The PDK used here is IHP SG13G2 with a modified .lib file: the timing, capacitance and power values were changed, while the .lef, .gds and wire RC files are unchanged. All results below are for the modified .lib, and differ from what the original PDK gives.

--- src/rtl/mem_port_arbiter.sv ---
// mem_port_arbiter
// Shares one single-port memory between the load/store data port (D) and the
// instruction refill port (I). One requester is granted per cycle; the granted
// requester drives the memory in the same cycle, and read data is returned
// to the issuing port one cycle later.
//
// Build option:
//   ARB_RR_EN  defined   : contended cycles alternate winners (round-robin).
//              undefined : D wins contention unless I has been denied
//                          STARVE_MAX consecutive cycles (default build).
//
// Ports:
//   clk, Reset             clock, synchronous active-high reset
//   d_req/d_we/d_addr/d_wdata  data port request, write flag, address, data
//   d_gnt                  data port granted this cycle (combinational)
//   d_rvalid/d_rdata       data port read response
//   i_req/i_addr           refill request and address (reads only)
//   i_gnt                  refill granted this cycle (combinational)
//   i_rvalid/i_rdata       refill read response
//   mem_en/mem_we/mem_addr/mem_wdata  memory command for the granted port
//   mem_rdata              memory read data, one cycle after a read access
module mem_port_arbiter #(
  parameter int unsigned AW         = 10,
  parameter int unsigned DW         = 32,
  parameter int unsigned STARVE_MAX = 3
) (
  input  logic          clk,
  input  logic          Reset,
  // data port
  input  logic          d_req,
  input  logic          d_we,
  input  logic [AW-1:0] d_addr,
  input  logic [DW-1:0] d_wdata,
  output logic          d_gnt,
  output logic          d_rvalid,
  output logic [DW-1:0] d_rdata,
  // instruction refill port
  input  logic          i_req,
  input  logic [AW-1:0] i_addr,
  output logic          i_gnt,
  output logic          i_rvalid,
  output logic [DW-1:0] i_rdata,
  // shared memory
  output logic          mem_en,
  output logic          mem_we,
  output logic [AW-1:0] mem_addr,
  output logic [DW-1:0] mem_wdata,
  input  logic [DW-1:0] mem_rdata
);

  typedef enum logic [1:0] {
    OWN_NONE = 2'd0,
    OWN_D    = 2'd1,
    OWN_I    = 2'd2
  } owner_e;

  owner_e        rd_owner_q, rd_owner_d;
  logic [AW-1:0] mem_addr_q, mem_addr_d;
  logic [DW-1:0] mem_wdata_q, mem_wdata_d;
  logic [DW-1:0] d_rdata_q, d_rdata_d;
  logic [DW-1:0] i_rdata_q, i_rdata_d;
  logic          d_win, i_win;

`ifdef ARB_RR_EN
  // Only the round-robin build consumes the previous winner.
  logic          last_is_i_q, last_is_i_d;
`else
  localparam int unsigned SW = (STARVE_MAX > 0) ? $clog2(STARVE_MAX + 1) : 1;
  logic [SW-1:0] starve_cnt_q, starve_cnt_d;
`endif

  // Arbitration: at most one winner, nothing granted while in reset.
  always_comb begin
    d_win = 1'b0;
    i_win = 1'b0;
    if (!Reset) begin
      if (d_req && i_req) begin
`ifdef ARB_RR_EN
        i_win = ~last_is_i_q;
`else
        i_win = (starve_cnt_q == SW'(STARVE_MAX));
`endif
        d_win = ~i_win;
      end else begin
        d_win = d_req;
        i_win = i_req;
      end
    end
  end

  assign d_gnt = d_win;
  assign i_gnt = i_win;

  // Memory command follows the winner; address/data hold when idle.
  always_comb begin
    mem_en    = d_win | i_win;
    mem_we    = d_win & d_we;
    mem_addr  = mem_addr_q;
    mem_wdata = mem_wdata_q;
    if (d_win) begin
      mem_addr  = d_addr;
      mem_wdata = d_wdata;
    end else if (i_win) begin
      mem_addr  = i_addr;
    end
  end

  // Response valids are suppressed while reset is held so a read granted
  // just before reset never surfaces.
  assign d_rvalid = (rd_owner_q == OWN_D) & ~Reset;
  assign i_rvalid = (rd_owner_q == OWN_I) & ~Reset;

  // Read data passes straight through on the valid cycle, otherwise holds.
  assign d_rdata = d_rvalid ? mem_rdata : d_rdata_q;
  assign i_rdata = i_rvalid ? mem_rdata : i_rdata_q;

  // Next-state logic for all registered state.
  always_comb begin
    rd_owner_d  = OWN_NONE;
    mem_addr_d  = mem_addr;
    mem_wdata_d = mem_wdata;
    d_rdata_d   = d_rdata;
    i_rdata_d   = i_rdata;

    if (d_win && !d_we) begin
      rd_owner_d = OWN_D;
    end else if (i_win) begin
      rd_owner_d = OWN_I;
    end

`ifdef ARB_RR_EN
    last_is_i_d = last_is_i_q;
    if (d_win) begin
      last_is_i_d = 1'b0;
    end else if (i_win) begin
      last_is_i_d = 1'b1;
    end
`else
    // Counts consecutive denied I cycles, saturating at STARVE_MAX.
    starve_cnt_d = '0;
    if (i_req && !i_win) begin
      if (starve_cnt_q == SW'(STARVE_MAX)) begin
        starve_cnt_d = starve_cnt_q;
      end else begin
        starve_cnt_d = starve_cnt_q + SW'(1);
      end
    end
`endif
  end

  // State registers.
  always_ff @(posedge clk) begin
    if (Reset) begin
      rd_owner_q   <= OWN_NONE;
      mem_addr_q   <= '0;
      mem_wdata_q  <= '0;
      d_rdata_q    <= '0;
      i_rdata_q    <= '0;
`ifdef ARB_RR_EN
      last_is_i_q  <= 1'b1;
`else
      starve_cnt_q <= '0;
`endif
    end else begin
      rd_owner_q   <= rd_owner_d;
      mem_addr_q   <= mem_addr_d;
      mem_wdata_q  <= mem_wdata_d;
      d_rdata_q    <= d_rdata_d;
      i_rdata_q    <= i_rdata_d;
`ifdef ARB_RR_EN
      last_is_i_q  <= last_is_i_d;
`else
      starve_cnt_q <= starve_cnt_d;
`endif
    end
  end

endmodule

--- config.mk ---
export PLATFORM = ihp-sg13g2
export DESIGN_NAME = mem_port_arbiter
export DESIGN_NICKNAME = d
export VERILOG_FILES = /design/src/rtl/mem_port_arbiter.sv
export SDC_FILE = /design/constraint.sdc
export NUM_CORES = 1
export LEC_CHECK = 0
export ABC_CLOCK_PERIOD_IN_PS = 1700
export BUFFER_PORTS_ARGS = -buffer_cell sg13g2_buf_1
export CAP_MARGIN = 20
export CORE_MARGIN = 25
export CORE_UTILIZATION = 51
export DETAILED_ROUTE_END_ITERATION = 8
export GPL_ROUTABILITY_DRIVEN = 1
export GPL_TIMING_DRIVEN = 0
export LIB_FILES = /design/modified/sg13g2_stdcell_typ_1p20V_25C.lib
export PLACE_DENSITY = 0.83
export SYNTH_ARGS = -nofsm -noshare
export SYNTH_HDL_FRONTEND = slang
export SYNTH_SLANG_ARGS = --single-unit
--- constraint.sdc ---
create_clock -name clk -period 1.7 [get_ports clk]
set_input_delay 0.085 -clock clk [delete_from_list [all_inputs] [get_ports clk]]
set_output_delay 0.085 -clock clk [all_outputs]
set_load 0.03 [all_outputs]
--- ihp-sg13g2_excerpts/config.mk ---
# From ihp-sg13g2/config.mk (excerpt)
# A value set with ?= is a default, which the design's own settings replace.
export DONT_USE_CELLS += \
sg13g2_lgcp_1 \
sg13g2_sighold \
sg13g2_slgcp_1 \
sg13g2_dfrbp_2
export IO_PLACER_V ?= Metal2
export IO_PLACER_H ?= Metal3
export CORE_MARGIN ?= 17.5
export PLACE_DENSITY ?= 0.65
export MIN_ROUTING_LAYER    ?= Metal2
export MAX_ROUTING_LAYER    ?= Metal5
--- ihp-sg13g2_excerpts/tech.lef ---
# From ihp-sg13g2/lef/sg13g2_tech.lef (excerpt)
LAYER Metal2
  TYPE ROUTING ;
  DIRECTION VERTICAL ;
  PITCH 0.48 ;
  WIDTH 0.20 ;
END Metal2
LAYER Metal3
  TYPE ROUTING ;
  DIRECTION HORIZONTAL ;
  PITCH 0.42 ;
  WIDTH 0.20 ;
END Metal3
LAYER Metal4
  TYPE ROUTING ;
  DIRECTION VERTICAL ;
  PITCH 0.48 ;
  WIDTH 0.20 ;
END Metal4
LAYER Metal5
  TYPE ROUTING ;
  DIRECTION HORIZONTAL ;
  PITCH 0.42 ;
  WIDTH 0.20 ;
END Metal5
# From ihp-sg13g2/lef/sg13g2_stdcell.lef (excerpt)
SITE CoreSite
  CLASS CORE ;
  SIZE 0.48 BY 3.78 ;
END CoreSite
--- ihp-sg13g2_excerpts/setRC.tcl ---
# From ihp-sg13g2/setRC.tcl (excerpt)
# Resistance in kohm and capacitance in pF, per um of wire. Final timing uses extracted values instead.
set_layer_rc -layer Metal2 -resistance 2.53519E-03 -capacitance 1.69121E-04
set_layer_rc -layer Metal3 -resistance 1.54329E-03 -capacitance 1.82832E-04
set_layer_rc -layer Metal4 -resistance 6.31424E-04 -capacitance 1.66454E-04
set_layer_rc -layer Metal5 -resistance 6.84051E-04 -capacitance 8.57431E-05
set_wire_rc -signal -resistance 2.07259E-03 -capacitance 1.73072E-04
set_wire_rc -clock -resistance 2.48603E-03 -capacitance 1.44812E-04
--- ihp-sg13g2_excerpts/modified/cells.lib ---
/* Modified .lib (not the original IHP SG13G2 values) */
/* An excerpt, not the whole library; the values are the modified ones that the flow read. It holds,
   for a selection of cell families, the type with the most instances after synthesis of the first
   run. It also covers part of the worst setup path after layout of the first run. Some of that
   path's arcs have their delay table, with only the index points near the path's slews and loads.
   Where several tables fit an arc's edges, the slowest sets its delay; tables that set no delay on
   this path are left out. The other tables are samples, cut to their first index points. Everything
   else is left out. */
/* /design/modified/sg13g2_stdcell_typ_1p20V_25C.lib (modified) */
library (sg13g2_stdcell_typ_1p20V_25C) {
  delay_model : table_lookup;
  capacitive_load_unit (1,pf);
  leakage_power_unit : "1pW";
  time_unit : "1ns";
  voltage_unit : "1V";
  nom_voltage : 1.2;
  power_lut_template (POWER_7x7ds1) {
    variable_1 : input_transition_time;
    variable_2 : total_output_net_capacitance;
  }
  lu_table_template (TIMING_DELAY_7x7ds1) {
    variable_1 : input_net_transition;
    variable_2 : total_output_net_capacitance;
  }
  power_lut_template (passive_POWER_7x1ds1) {
    variable_1 : input_transition_time;
  }
  cell (sg13g2_a221oi_1) {
    area : 14.5152;
    cell_leakage_power : 211.527;
    pin (Y) {
      direction : "output";
      function : "!((A1*A2)+(B1*B2)+C1)";
      timing () {
        related_pin : "A1";
        timing_sense : negative_unate;
        timing_type : combinational;
        when : "(A2 * !B1 * !B2 * !C1)";
        cell_fall (TIMING_DELAY_7x7ds1) {
          index_1 ("0.0186, 0.0966");
          index_2 ("0.001, 0.0234");
          values ( \
            "0.0554161, 0.163513", \
            "0.0944252, 0.209005" \
          );
        }
      }
    }
    pin (A1) {
      direction : "input";
      capacitance : 0.0025809;
    }
    pin (A2) {
      direction : "input";
      capacitance : 0.00261215;
    }
    pin (B1) {
      direction : "input";
      capacitance : 0.00254434;
    }
    pin (B2) {
      direction : "input";
      capacitance : 0.00262791;
    }
    pin (C1) {
      direction : "input";
      capacitance : 0.00248463;
    }
  }
  cell (sg13g2_and2_1) {
    area : 9.072;
    cell_leakage_power : 198.158;
    pin (X) {
      direction : "output";
      function : "(A*B)";
    }
    pin (A) {
      direction : "input";
      capacitance : 0.00244086;
    }
    pin (B) {
      direction : "input";
      capacitance : 0.00243468;
    }
  }
  cell (sg13g2_and2_2) {
    area : 10.8864;
    pin (X) {
      direction : "output";
      function : "(A*B)";
      timing () {
        related_pin : "B";
        timing_sense : positive_unate;
        timing_type : combinational;
        cell_fall (TIMING_DELAY_7x7ds1) {
          index_1 ("0.0186, 0.0966, 0.174");
          index_2 ("0.001, 0.0468");
          values ( \
            "0.0871615, 0.16283", \
            "0.133551, 0.210235", \
            "0.166408, 0.24547" \
          );
        }
      }
    }
    pin (A) {
      direction : "input";
      capacitance : 0.00243709;
    }
    pin (B) {
      direction : "input";
      capacitance : 0.00245109;
    }
  }
  cell (sg13g2_buf_1) {
    area : 7.2576;
    cell_leakage_power : 125.761;
    pin (X) {
      direction : "output";
      function : "A";
    }
    pin (A) {
      direction : "input";
      capacitance : 0.00176544;
    }
  }
  cell (sg13g2_buf_4) {
    area : 14.5152;
    pin (X) {
      direction : "output";
      function : "A";
      timing () {
        related_pin : "A";
        timing_sense : positive_unate;
        timing_type : combinational;
        cell_rise (TIMING_DELAY_7x7ds1) {
          index_1 ("0.174, 0.3294");
          index_2 ("0.001, 0.0936");
          values ( \
            "0.154855, 0.241254", \
            "0.202757, 0.295005" \
          );
        }
      }
    }
    pin (A) {
      direction : "input";
      capacitance : 0.00288768;
    }
  }
  cell (sg13g2_dfrbpq_1) {
    area : 48.9888;
    cell_leakage_power : 699.407;
    pin (Q) {
      direction : "output";
      function : "IQ";
    }
    pin (CLK) {
      direction : "input";
      capacitance : 0.00229883;
      internal_power () {
        rise_power (passive_POWER_7x1ds1) {
          index_1 ("0.0186, 0.0966");
          values ( \
            "0.00950025, 0.00916803" \
          );
        }
      }
    }
    pin (D) {
      direction : "input";
      capacitance : 0.00117828;
    }
    pin (RESET_B) {
      direction : "input";
      capacitance : 0.00422193;
    }
    ff (IQ,IQN) {
      clear : "RESET_B'";
      clocked_on : "CLK";
      next_state : "D";
    }
  }
  cell (sg13g2_dfrbpq_2) {
    area : 50.8032;
    pin (Q) {
      direction : "output";
      function : "IQ";
      timing () {
        related_pin : "CLK";
        timing_sense : non_unate;
        timing_type : rising_edge;
        cell_fall (TIMING_DELAY_7x7ds1) {
          index_1 ("0.0186, 0.0966");
          index_2 ("0.001, 0.0468");
          values ( \
            "0.243522, 0.334587", \
            "0.298385, 0.389344" \
          );
        }
      }
    }
    pin (CLK) {
      direction : "input";
      capacitance : 0.00230662;
    }
    pin (D) {
      direction : "input";
      capacitance : 0.00118132;
    }
    pin (RESET_B) {
      direction : "input";
      capacitance : 0.0042585;
    }
    ff (IQ,IQN) {
      clear : "RESET_B'";
      clocked_on : "CLK";
      next_state : "D";
    }
  }
  cell (sg13g2_inv_1) {
    area : 5.4432;
    cell_leakage_power : 110.256;
    pin (Y) {
      direction : "output";
      function : "!(A)";
      timing () {
        related_pin : "A";
        timing_sense : negative_unate;
        timing_type : combinational;
        cell_rise (TIMING_DELAY_7x7ds1) {
          index_1 ("0.0186, 0.0966, 0.174");
          index_2 ("0.001, 0.0234, 0.039");
          values ( \
            "0.0269398, 0.111215, 0.167859", \
            "0.0521818, 0.166866, 0.225768", \
            "0.0647917, 0.210949, 0.27672" \
          );
        }
      }
    }
    pin (A) {
      direction : "input";
      capacitance : 0.00243733;
    }
  }
  cell (sg13g2_mux2_1) {
    area : 18.144;
    cell_leakage_power : 248.802;
    pin (X) {
      direction : "output";
      function : "(!S*A0)+(S*A1)";
      timing () {
        related_pin : "A0";
        timing_sense : positive_unate;
        timing_type : combinational;
        cell_rise (TIMING_DELAY_7x7ds1) {
          index_1 ("0.0186, 0.0966");
          index_2 ("0.001, 0.0234, 0.039");
          values ( \
            "0.130641, 0.247419, 0.320821", \
            "0.189366, 0.306694, 0.380256" \
          );
        }
      }
      internal_power () {
        related_pin : "S";
        rise_power (POWER_7x7ds1) {
          index_1 ("0.0186, 0.0966, 0.174");
          index_2 ("0.001, 0.0234");
          values ( \
            "0.00816909, 0.00851163", \
            "0.00808689, 0.00841206", \
            "0.00805881, 0.00832026" \
          );
        }
      }
    }
    pin (A0) {
      direction : "input";
      capacitance : 0.00233566;
    }
    pin (A1) {
      direction : "input";
      capacitance : 0.00242307;
    }
    pin (S) {
      direction : "input";
      capacitance : 0.00424226;
    }
  }
  cell (sg13g2_nand2_2) {
    area : 10.8864;
    cell_leakage_power : 210.379;
    pin (Y) {
      direction : "output";
      function : "!(A*B)";
      timing () {
        related_pin : "A";
        timing_sense : negative_unate;
        timing_type : combinational;
        cell_rise (TIMING_DELAY_7x7ds1) {
          index_1 ("0.0186, 0.0966");
          index_2 ("0.001, 0.0468");
          values ( \
            "0.0226937, 0.0962293", \
            "0.0432588, 0.143581" \
          );
        }
      }
    }
    pin (A) {
      direction : "input";
      capacitance : 0.00424963;
    }
    pin (B) {
      direction : "input";
      capacitance : 0.00434198;
    }
  }
  cell (sg13g2_nor2_2) {
    area : 10.8864;
    pin (Y) {
      direction : "output";
      function : "!(A+B)";
      timing () {
        related_pin : "B";
        timing_sense : negative_unate;
        timing_type : combinational;
        cell_rise (TIMING_DELAY_7x7ds1) {
          index_1 ("0.0966, 0.174");
          index_2 ("0.001, 0.0234");
          values ( \
            "0.0634494, 0.163888", \
            "0.0764396, 0.198784" \
          );
        }
      }
    }
    pin (A) {
      direction : "input";
      capacitance : 0.00522299;
    }
    pin (B) {
      direction : "input";
      capacitance : 0.00504389;
    }
  }
  cell (sg13g2_nor2b_1) {
    area : 9.072;
    cell_leakage_power : 136.771;
    pin (Y) {
      direction : "output";
      function : "!(A+!B_N)";
      internal_power () {
        related_pin : "B_N";
        rise_power (POWER_7x7ds1) {
          index_1 ("0.0186, 0.0966, 0.174");
          index_2 ("0.001, 0.0234, 0.039");
          values ( \
            "0.00436584, 0.0045332, 0.00452125", \
            "0.00426615, 0.00448037, 0.00457411", \
            "0.00423278, 0.00442954, 0.00443637" \
          );
        }
      }
    }
    pin (A) {
      direction : "input";
      capacitance : 0.00263113;
    }
    pin (B_N) {
      direction : "input";
      capacitance : 0.00203934;
    }
  }
  cell (sg13g2_o21ai_1) {
    area : 9.072;
    cell_leakage_power : 202.624;
    pin (Y) {
      direction : "output";
      function : "!((A1+A2)*B1)";
      timing () {
        related_pin : "A2";
        timing_sense : negative_unate;
        timing_type : combinational;
        cell_rise (TIMING_DELAY_7x7ds1) {
          index_1 ("0.0186, 0.0966");
          index_2 ("0.001, 0.0234");
          values ( \
            "0.116968, 0.432728", \
            "0.175795, 0.503984" \
          );
        }
      }
    }
    pin (A1) {
      direction : "input";
      capacitance : 0.00246123;
    }
    pin (A2) {
      direction : "input";
      capacitance : 0.00243864;
    }
    pin (B1) {
      direction : "input";
      capacitance : 0.00234303;
    }
  }
  cell (sg13g2_tiehi) {
    area : 7.2576;
    cell_leakage_power : 74.9053;
    pin (L_HI) {
      direction : "output";
      function : "1";
    }
  }
  cell (sg13g2_xnor2_1) {
    area : 14.5152;
    cell_leakage_power : 338.895;
    pin (Y) {
      direction : "output";
      function : "!(A^B)";
      timing () {
        related_pin : "A";
        timing_sense : non_unate;
        timing_type : combinational;
        cell_rise (TIMING_DELAY_7x7ds1) {
          index_1 ("0.0186, 0.0966");
          index_2 ("0.001, 0.0234, 0.039");
          values ( \
            "0.0957371, 0.32809, 0.486371", \
            "0.144211, 0.384706, 0.543627" \
          );
        }
      }
    }
    pin (A) {
      direction : "input";
      capacitance : 0.0047223;
    }
    pin (B) {
      direction : "input";
      capacitance : 0.00427418;
    }
  }
}
Results with the modified .lib:
## Use of the excerpt's cells after synthesis of the first run

Instances and area:

| cell type | number | area (µm²) |
|---|---|---|
| dfrbpq_1 | 110 | 5388.8 |
| mux2_1 | 96 | 1741.8 |
| nor2b_1 | 96 | 870.9 |
| buf_1 | 13 | 94.3 |
| and2_1 | 11 | 99.8 |
| a221oi_1 | 10 | 145.2 |
| inv_1 | 6 | 32.7 |
| buf_4 | 3 | 43.5 |
| xnor2_1 | 1 | 14.5 |
| and2_2 | 1 | 10.9 |
| nand2_2 | 1 | 10.9 |
| o21ai_1 | 1 | 9.1 |
| tiehi | 1 | 7.3 |
| other types (11) | 54 | 651.4 |
| total | 404 | 9121.0 |

## Cell delays on the worst setup path of the routed design of the first run

With extracted wires. A load is pins plus wire; the timer also models wire resistance, so a delay can differ from the table's value at that load.

| launch | value |
|---|---|
| path type | reg2out |
| clock arrival at the launching flip-flop | 0.3328 ns |

Arc by arc:

| cell type | arc | transitions | wire delay to the input (ns) | input transition (ns) | output load (pF) | cell delay (ns) | arrival at the output (ns) |
|---|---|---|---|---|---|---|---|
| dfrbpq_2 | CLK -> Q | rise -> fall | 0.0000 | 0.0400 | 0.0148 | 0.2860 | 0.6188 |
| and2_2 | B -> X | fall -> fall | 0.0001 | 0.0521 | 0.0147 | 0.1297 | 0.7486 |
| o21ai_1 | A2 -> Y | fall -> rise | 0.0001 | 0.0438 | 0.0109 | 0.2766 | 1.0254 |
| buf_4 | A -> X | rise -> rise | 0.0002 | 0.2780 | 0.0242 | 0.2094 | 1.2350 |
| buf_16 | A -> X | rise -> rise | 0.0003 | 0.0553 | 0.0355 | 0.0877 | 1.3231 |
| a221oi_1 | A1 -> Y | rise -> fall | 0.0004 | 0.0263 | 0.0132 | 0.1184 | 1.4420 |
| nor2_2 | B -> Y | fall -> rise | 0.0002 | 0.1313 | 0.0152 | 0.1392 | 1.5814 |
| buf_8 | A -> X | rise -> rise | 0.0004 | 0.1169 | 0.0340 | 0.1233 | 1.7052 |

| end of the path | value |
|---|---|
| arrival time | 1.7058 ns |
| required time | 1.6150 ns |
| slack | -0.0908 ns |

Results with the modified .lib:
==> impl_metrics.json, run 1 <==
{
  "grt_antenna_before_repair": 0,
  "drv_fanout": 1,
  "n_tap_cell": 0,
  "synth-simple-area-share": 0.152,
  "grt_max_degree": 17,
  "multi_input_area_sq_um": 3310,
  "crit_type": "reg2out",
  "hold_viol": 0,
  "setup_viol": 10,
  "hold-worst-slack_ns": 0.0312,
  "cp-end-kind": "output pin",
  "wl_per_cell_microns": 29.1,
  "ff2ff_path_depth": 11,
  "dpl-instance-area_sq_um": 11500,
  "max_freq_mhz": 558,
  "gr-total-overflow": 0,
  "skew_ns": 0.00356,
  "grt_pass1_vias": 4461,
  "instances_no_fill": 839,
  "area_delta_synth_final_pct": 48.3,
  "r2r_setup_slack_ns": -0.04,
  "synth_area_leaders": "dfrbpq_1 59%, mux2_1 19%, nor2b_1 9.5%",
  "muxShareOfSynthArea": 0.191,
  "max-slew-margin-rel": 0.889,
  "grt_pass1_wl_microns": 33100,
  "viasPerCell": 5.06,
  "floorplan.die_area_sq_um": 33800,
  "drive_gt1_frac": 0.186,
  "r2r-start": "starve_cnt_q[0]",
  "io_buffers": 200,
  "rsz0062_at_grt": "true",
  "nNetsFinal": 928,
  "synthDistinctLibCells": 24,
  "worstHoldStart": "d_addr[8]",
  "tightest_slew_ns": 0.278,
  "ant_nets": 0,
  "final.setup.tns_ns": -0.427,
  "p_leak_nw": 430,
  "netlist_area_sq_um": 9120,
  "worst_setup_path_start_kind": "flip-flop",
  "die_h_microns": 184,
  "cap_violations": 0,
  "ioPinCount": 201,
  "path_clk_slew_ns": 0.04,
  "rows": 34,
  "period_needed_ns": 1.79,
  "ys_seq_elements": 110,
  "route.detailed.drc": 0,
  "slew_violations": 0,
  "critPathArrivalTime_ns": 1.71,
  "yosysWarnings": 1,
  "hp-class": "in2reg",
  "path_cells": "and2_2 -> o21ai_1 -> buf_4 -> buf_16 -> a221oi_1 -> nor2_2 -> buf_8",
  "crit_path_top_delay_cell": "dfrbpq_2",
  "grt_usage": 0.0888,
  "synth_comb_area_leader": "multiplexers",
  "period_share": 1.05,
  "power_mw": 4.76,
  "pre_cts_ws_ns": -0.143,
  "cp_max_fo": 8,
  "run_status": "complete, but fails checks",
  "dr.first_iter.drc_count": 234,
  "netlist_instances": 404,
  "first_pass_iters": 4,
  "gp_congestion": 0.583,
  "violations": "max-fanout violations, negative setup slack",
  "setup_slack_ns": -0.0908,
  "core_sq_um": 17100,
  "num_antenna_cells": 0,
  "power_density_nw_per_um2": 352,
  "hold_depth": 3,
  "min_to": "mem_addr_q[8]",
  "placed_cells": 738,
  "cts-htree-levels": 4,
  "final_util": 0.791,
  "synth_xor_area_frac": 0.00159,
  "cts_buffers": 17,
  "hpwl_microns": 17700,
  "synth_compound_area_frac": 0.0179,
  "n_fill_cell": 619,
  "drt_wl_total_microns": 24400,
  "seq_area_frac_synth": 0.591,
  "synth_area_per_cell_sq_um": 22.6,
  "r2r-end": "mem_addr_q[7]",
  "ctsRootBufferMaster": "buf_4",
  "regArea_sq_um": 5390,
  "vias": 4242,
  "cts_sinks": 110,
  "peakVddDrop_mv": 7.86,
  "start_util": 0.534,
  "synth_area_leader_cell": "dfrbpq_1",
  "clock_latency_ns": 0.33,
  "cts.path.max_buffers": 2,
  "cts_tree": "done",
  "design_area_sq_um": 13500,
  "chipWidth_microns": 184,
  "cp.required_ns": 1.62,
  "critPathMaxStageDelay_ns": 0.29,
  "yosysTopAreaCellShare": 0.591
}
==> repair_timing <==
action / 4_1_cts / 5_1_grt
hold buffers: 2 / 1
pin swaps: 7 / 20
resized for setup: 96 / 103
hold endpoints to repair: 3 / 1
endpoints found under the setup margin: 79 / 92
setup buffers: 47 / 34
==> kinds of logic (layout without fill, tap and decap cells) <==
| kind of cell | count (synthesis) | after routing |
|---|---|---|
| compound gates | 12 | 12 |
| flops | 110 | 110 |
| buf+inv | 35 | 361 |
| simple gates | 149 | 149 |
| mux | 96 | 96 |
| other cells | 1 | 110 |
| xor+xnor | 1 | 1 |
==> flip-flops by register name, summed over array words and instances, names as in the netlist <==
register / count
d_rdata_q: 32
i_rdata_q: 32
mem_wdata_q: 32
mem_addr_q: 10
rd_owner_q: 2
starve_cnt_q: 2
==> layout by cell type (no fill, tap or decap), types with 7 or more instances in the layout <==
| cell type | count |
|---|---|
| nor2_1 | 22 |
| buf_16 | 8 |
| nor2b_1 | 96 |
| tiehi | 110 |
| inv_1 | 7 |
| mux2_1 | 96 |
| and2_1 | 11 |
| a221oi_1 | 10 |
| dfrbpq_1 | 107 |
| buf_4 | 28 |
| buf_1 | 213 |
| nor3_2 | 10 |
| buf_2 | 53 |
| buf_8 | 47 |
==> layer usage <==
layer   vias to the layer above  GRT usage  share of wire  wire length, microns
Metal1                     2203          -              -                     -
Metal2                     1955      0.221           0.56                 13600
Metal3                       80      0.140           0.42                 10300
Metal4                        4    0.00385          0.020                   494
Metal5                        -          0         0.0030                    74
==> worst max-delay path: cells and delay by family (launching register included) <==
| kind | cells | cell delay (ns) |
|---|---|---|
| buf+inv | 3 | 0.42 |
| compound gates | 2 | 0.40 |
| flops | 1 | 0.29 |
| simple gates | 2 | 0.27 |
==> area by class of cell <==
class                   instances  share of cell area
multi-input cells             258               0.245
tie cells                     110              0.0590
repair buffers                307               0.229
flip-flops and latches        110               0.399
clock inverters                 2            0.000805
plain buffers                  28              0.0339
inverters                       7             0.00389
clock buffers                  17              0.0290
==> synthesized netlist by cell type <==
library cell / n
inv_4: 1
nor2_1: 23
buf_4: 3
buf_2: 3
tiehi: 1
and2_1: 11
mux2_1: 96
dfrbpq_1: 110
a21oi_1: 1
nor3_2: 9
nand2_1: 1
nor3_1: 3
nor2b_2: 2
xnor2_1: 1
o21ai_1: 1
nand2b_1: 1
inv_1: 6
nand2_2: 1
nand3_1: 1
nor2b_1: 96
buf_8: 9
a221oi_1: 10
buf_1: 13
and2_2: 1
==> worst max path at each step <==
stage                          startpoint            end  depth (start not counted)
after floorplan             rd_owner_q[0]  d_rdata_q[22]                          6
after CTS                 starve_cnt_q[1]  mem_wdata[23]                          7
after detailed placement            Reset   i_rdata_q[8]                          9
final                     starve_cnt_q[0]    mem_addr[5]                          7
after global routing      starve_cnt_q[0]    mem_addr[5]                          7
after global placement    starve_cnt_q[0]    mem_addr[8]                          6
==> where the power goes <==
part | switching, mW | internal [mW]
clock network | 0.540 | 0.462
logic | 0.374 | 0.271
registers | 0.0151 | 3.10
(Power assumes the default switching activity.)
==> run 2, diff against run 1 <==
--- a/config.mk
+++ b/config.mk
@@ -8,11 +8,10 @@
 export ABC_CLOCK_PERIOD_IN_PS = 1700
 export BUFFER_PORTS_ARGS = -buffer_cell sg13g2_buf_1
 export CAP_MARGIN = 20
-export CORE_MARGIN = 25
+export CORE_MARGIN = 17
 export CORE_UTILIZATION = 51
 export DETAILED_ROUTE_END_ITERATION = 8
 export GPL_ROUTABILITY_DRIVEN = 1
-export GPL_TIMING_DRIVEN = 0
 export LIB_FILES = /design/modified/sg13g2_stdcell_typ_1p20V_25C.lib
 export PLACE_DENSITY = 0.83
 export SYNTH_ARGS = -nofsm -noshare
Results with the modified .lib:
==> impl_metrics.json, run 2 (synthesized netlist as in run 1, its figures left out) <==
{
  "run_status": "complete, but fails checks",
  "violations": "max-fanout violations",
  "crit_type": "reg2out",
  "n_tap_cell": 0,
  "rsz0062_at_grt": "true",
  "path_clk_slew_ns": 0.04,
  "route.detailed.drc": 0,
  "final_util": 0.740,
  "ctsRootBufferMaster": "buf_4",
  "placed_cells": 730,
  "r2r_setup_slack_ns": 0.22,
  "cts.path.max_buffers": 2,
  "cp-end-kind": "output pin",
  "hpwl_microns": 15600,
  "max-slew-margin-rel": 0.901,
  "cp.required_ns": 1.62,
  "period_needed_ns": 1.65,
  "start_util": 0.532,
  "dr.first_iter.drc_count": 191,
  "max_freq_mhz": 606,
  "slew_violations": 0,
  "clock_latency_ns": 0.34,
  "cts_tree": "done",
  "period_share": 0.971,
  "drive_gt1_frac": 0.159,
  "ff2ff_path_depth": 8,
  "ant_nets": 0,
  "p_leak_nw": 462,
  "peakVddDrop_mv": 4.56,
  "cts-htree-levels": 4,
  "critPathArrivalTime_ns": 1.57,
  "grt_max_degree": 17,
  "critPathMostFrequentCell": "buf_2",
  "cts_sinks": 110,
  "wl_per_cell_microns": 26.0,
  "area_delta_synth_final_pct": 39.1,
  "layout_commonest_cell": "buf_1",
  "layout_common_cells": "207 x buf_1, 110 x tiehi, 107 x dfrbpq_1, 96 x nor2b_1, 95 x mux2_1",
  "grt_pass1_vias": 4240,
  "die_h_microns": 168,
  "biggestRegsByFlops": "d_rdata_q x32, i_rdata_q x32, mem_wdata_q x32",
  "nNetsFinal": 894,
  "hold_depth": 3,
  "vias": 4002,
  "worst_setup_path_start_kind": "flip-flop",
  "drt_wl_total_microns": 20900,
  "final.setup.tns_ns": 0,
  "setup_viol": 0,
  "io_buffers": 200,
  "design_area_sq_um": 12700,
  "drv_fanout": 1,
  "grt_pass1_wl_microns": 29700,
  "chipWidth_microns": 168,
  "cap_violations": 0,
  "hp-class": "in2reg",
  "grt_usage": 0.0933,
  "ioPinCount": 201,
  "viasPerCell": 4.97,
  "cts_buffers": 17,
  "gp_congestion": 0.589,
  "critPathBufInv": 4,
  "hold_viol": 0,
  "cp_max_fo": 8,
  "crit_path_top_delay_cell": "mux2_1",
  "path_cells": "buf_1 -> nor3_2 -> buf_8 -> buf_2 -> mux2_1 -> buf_2",
  "cpLargestDelayFamily": "buffers and inverters",
  "tightest_slew_ns": 0.249,
  "floorplan.die_area_sq_um": 28100,
  "first_pass_iters": 4,
  "gr-total-overflow": 0,
  "critPathMaxStageDelay_ns": 0.32,
  "crit_cells": 6,
  "dpl-instance-area_sq_um": 11300,
  "grt_antenna_before_repair": 0,
  "instances_no_fill": 805,
  "power_density_nw_per_um2": 368,
  "skew_ns": 0.00559,
  "num_antenna_cells": 0,
  "rows": 34,
  "core_sq_um": 17100
}
==> run 2: cell count changes in the layout (fill, tap and decap cells not counted) <==
cell | before | now
buf_2 | 53 | 50
buf_1 | 213 | 207
mux2_2 | 0 | 1
inv_8 | 1 | 0
nor2_2 | 1 | 0
mux2_1 | 96 | 95
nor2_1 | 22 | 23
buf_4 | 28 | 27
buf_16 | 8 | 0
buf_8 | 47 | 31
inv_4 | 0 | 1
==> run 2: what timing repair did <==
item                                    CTS  global route
setup buffers                            28            26
endpoints found under the setup margin   74           104
gates cloned                              0             0
resized for setup                        61            83
endpoints found under the hold margin     3             0
pin swaps                                 5            14
hold buffers                              3             0
==> run 2: cell type report <==
| type | instances | area [sq um] |
|---|---|---|
| clock buffer | 17 | 392 |
| tie | 110 | 798 |
| multi-input combinational | 258 | 3310 |
| clock inverter | 2 | 10.9 |
| fill | 717 | 4460 |
| sequential | 110 | 5390 |
| timing repair buffer | 301 | 2740 |
| inverter | 7 | 45.4 |
==> run 2: report_power, final <==
part | total [mW] | switching (mW) | internal, mW
combinational | 0.563 | 0.344 | 0.219
clock | 1.00 | 0.538 | 0.462
sequential | 3.11 | 0.0160 | 3.10
total | 4.68 | 0.898 | 3.78
==> run 2: worst paths after layout <==
check,from,endpoint
min,d_addr[1],mem_addr_q[1]
max reg2reg,rd_owner_q[0],i_rdata_q[9]
max,rd_owner_q[0],i_rdata[12]
min reg2reg,starve_cnt_q[0],starve_cnt_q[0]
==> run 2: worst reg2reg max path, stage by stage (launching register included) <==
cell and delay [ns]:
dfrbpq_2 0.27, buf_1 0.09, nor3_2 0.14, buf_8 0.14
buf_2 0.12, mux2_1 0.31, buf_1 0.09, buf_1 0.07
nor2b_1 0.08
==> run 2: per-stage QoR <==
step                      total power [mW]  hold slack (ns)  worst slack [ns]
after floorplan                       3.50            0.162             0.321
after global placement                3.63            0.273             0.227
after detailed placement              3.64            0.280             0.154
after CTS                             4.65           0.0103           -0.0274
after global routing                  4.84          0.00272           -0.0603
final                                 4.68           0.0265            0.0490
==> run 2: layer usage <==
metal	up-vias	wire (microns)	global-route usage
Metal1	2132	-	-
Metal2	1808	11500	0.231
Metal3	62	9160	0.152
Metal4	0	240	0
Metal5	-	0	0
==> run 3, diff against run 2 <==
--- a/config.mk
+++ b/config.mk
@@ -7,7 +7,6 @@
 export LEC_CHECK = 0
 export ABC_CLOCK_PERIOD_IN_PS = 1700
 export BUFFER_PORTS_ARGS = -buffer_cell sg13g2_buf_1
-export CAP_MARGIN = 20
 export CORE_MARGIN = 17
 export CORE_UTILIZATION = 51
 export DETAILED_ROUTE_END_ITERATION = 8
==> constraint.sdc (replaced) <==
create_clock -name clk -period 1.7 [get_ports clk]
set_input_delay 0.51 -clock clk [delete_from_list [all_inputs] [get_ports clk]]
set_output_delay 0.51 -clock clk [all_outputs]
set_load 0.03 [all_outputs]
Results with the modified .lib:
==> impl_metrics.json, run 3 (synthesized netlist as in run 1, its figures left out) <==
{
  "run_status": "complete, but fails checks",
  "violations": "max-fanout violations, negative setup slack",
  "setup_slack_ns": -0.557,
  "drive_gt1_frac": 0.329,
  "r2r-start": "starve_cnt_q[1]",
  "dpl-instance-area_sq_um": 12200,
  "layout_commonest_cell": "buf_1",
  "hold_depth": 2,
  "biggestRegsByFlops": "d_rdata_q x32, i_rdata_q x32, mem_wdata_q x32",
  "io_buffers": 200,
  "tightest_slew_ns": 0.306,
  "dr.first_iter.drc_count": 673,
  "cp.required_ns": 1.85,
  "cp-end-kind": "flip-flop",
  "viasPerCell": 6.19,
  "grt_max_degree": 17,
  "floorplan.die_area_sq_um": 28100,
  "max-slew-margin-rel": 0.878,
  "layout_common_cells": "292 x buf_1, 121 x buf_8, 110 x tiehi, 108 x dfrbpq_1, 95 x nor2b_1",
  "wl_per_cell_microns": 38.4,
  "grt_pass1_vias": 5290,
  "period_needed_ns": 2.26,
  "dr_wl_metal3_microns": 13500,
  "route.detailed.drc": 0,
  "rows": 34,
  "design_area_sq_um": 16500,
  "peakVddDrop_mv": 5.33,
  "worstHoldStart": "d_we",
  "drt_wl_total_microns": 37600,
  "die_h_microns": 168,
  "startpoint": "starve_cnt_q[1]",
  "nNetsFinal": 1066,
  "skew_ns": 0.00543,
  "p_leak_nw": 336,
  "hold_viol": 0,
  "slew_violations": 0,
  "grt_pass1_wl_microns": 43600,
  "gr-total-overflow": 0,
  "power_mw": 5.14,
  "rsz0062_at_grt": "true",
  "hpwl_microns": 16200,
  "period_share": 1.33,
  "path_clk_slew_ns": 0.04,
  "setup_viol": 117,
  "hold-worst-slack_ns": 0.379,
  "num_antenna_cells": 0,
  "cts-htree-levels": 4,
  "final.setup.tns_ns": -42.39,
  "chipWidth_microns": 168,
  "wl_metal2_microns": 18900,
  "placed_cells": 815,
  "grt_antenna_before_repair": 0,
  "hp-class": "in2reg",
  "first_pass_iters": 5,
  "wl_metal4_microns": 5050,
  "drv_fanout": 1,
  "clock_latency_ns": 0.34,
  "cp_max_fo": 7,
  "cap_violations": 0,
  "ff2ff_path_depth": 18,
  "critPathArrivalTime_ns": 2.40,
  "cts_sinks": 110,
  "ant_nets": 0,
  "vias": 6048,
  "start_util": 0.532,
  "gp_congestion": 0.580,
  "n_fill_cell": 251,
  "max_freq_mhz": 443,
  "cts.path.max_buffers": 2,
  "grt_usage": 0.141,
  "power_density_nw_per_um2": 312,
  "n_tap_cell": 0,
  "cts_tree": "done",
  "area_delta_synth_final_pct": 80.4,
  "ioPinCount": 201,
  "ctsRootBufferMaster": "buf_4",
  "crit_type": "reg2reg",
  "core_sq_um": 17100,
  "hold_buffers": 0,
  "worst_setup_path_start_kind": "flip-flop",
  "instances_no_fill": 977,
  "cts_buffers": 17
}
-- run 3: changes by cell type in the layout (fill, tap and decap cells not counted), moves of 3 or more --
cell / delta
buf_16: +23
nor2_2: +10
buf_2: -28
buf_8: +90
nor2_1: -10
buf_4: +5
dlygate4sd3_1: -3
mux2_1: -93
buf_1: +85
mux2_2: +93
-- run 3: path summary, 6_finish.rpt --
path / to / slack (ns)
max: mem_addr_q[8] / -0.56
min: rd_owner_q[0] / 0.38
max reg2reg: mem_addr_q[8] / -0.56
min reg2reg: i_rdata_q[5] / 0.63
-- run 3: per-layer routing --
| metal | track usage | share of wire | up-vias |
|---|---|---|---|
| Metal3 | 0.183 | 0.36 | 575 |
| Metal1 | - | - | 2481 |
| Metal5 | 0 | 0.0027 | - |
| Metal2 | 0.394 | 0.50 | 2975 |
| Metal4 | 0.0150 | 0.13 | 17 |
-- run 3: critical path, cell delays in order (launching register included) --
cell,delay (ns)
dfrbpq_2,0.28
and2_2,0.12
o21ai_1,0.24
buf_4,0.21
buf_2,0.10
a221oi_1,0.10
buf_2,0.12
buf_1,0.07
buf_1,0.06
buf_1,0.07
buf_1,0.07
buf_1,0.07
buf_1,0.07
buf_1,0.08
buf_1,0.07
buf_1,0.07
buf_1,0.07
buf_1,0.08
nor3_2,0.09
-- run 3: power by group --
part | total (mW) | internal [mW] | switching [mW]
logic | 0.927 | 0.429 | 0.498
registers | 3.12 | 3.09 | 0.0246
clock network | 1.09 | 0.463 | 0.628
total | 5.14 | 3.99 | 1.15
-- run 3: per-stage QoR --
| step | utilization | setup WS, ns |
|---|---|---|
| CTS | 0.899 | -0.356 |
| floorplan | - | -0.0942 |
| global route | 0.960 | -0.643 |
| detailed placement | 0.710 | -0.491 |
| global placement | 0.710 | -0.456 |
| finish | 0.960 | -0.557 |
-- run 3: cell type report --
type | instances | area, sq um | share of cell area
Timing Repair Buffer | 473 | 6290 | 0.382
Sequential cell | 110 | 5390 | 0.328
Multi-Input combinational cell | 258 | 3520 | 0.214
Tie cell | 110 | 798 | 0.0485
Clock buffer | 17 | 392 | 0.0238
Inverter | 7 | 52.6 | 0.00320
Clock inverter | 2 | 10.9 | 0.000662
-- run 3: what timing repair did --
| action | in CTS | in global routing |
|---|---|---|
| endpoints found under the hold margin | 0 | 0 |
| setup buffers | 90 | 60 |
| pin swaps | 16 | 15 |
| endpoints found under the setup margin | 132 | 134 |
| gates resized for setup | 367 | 80 |
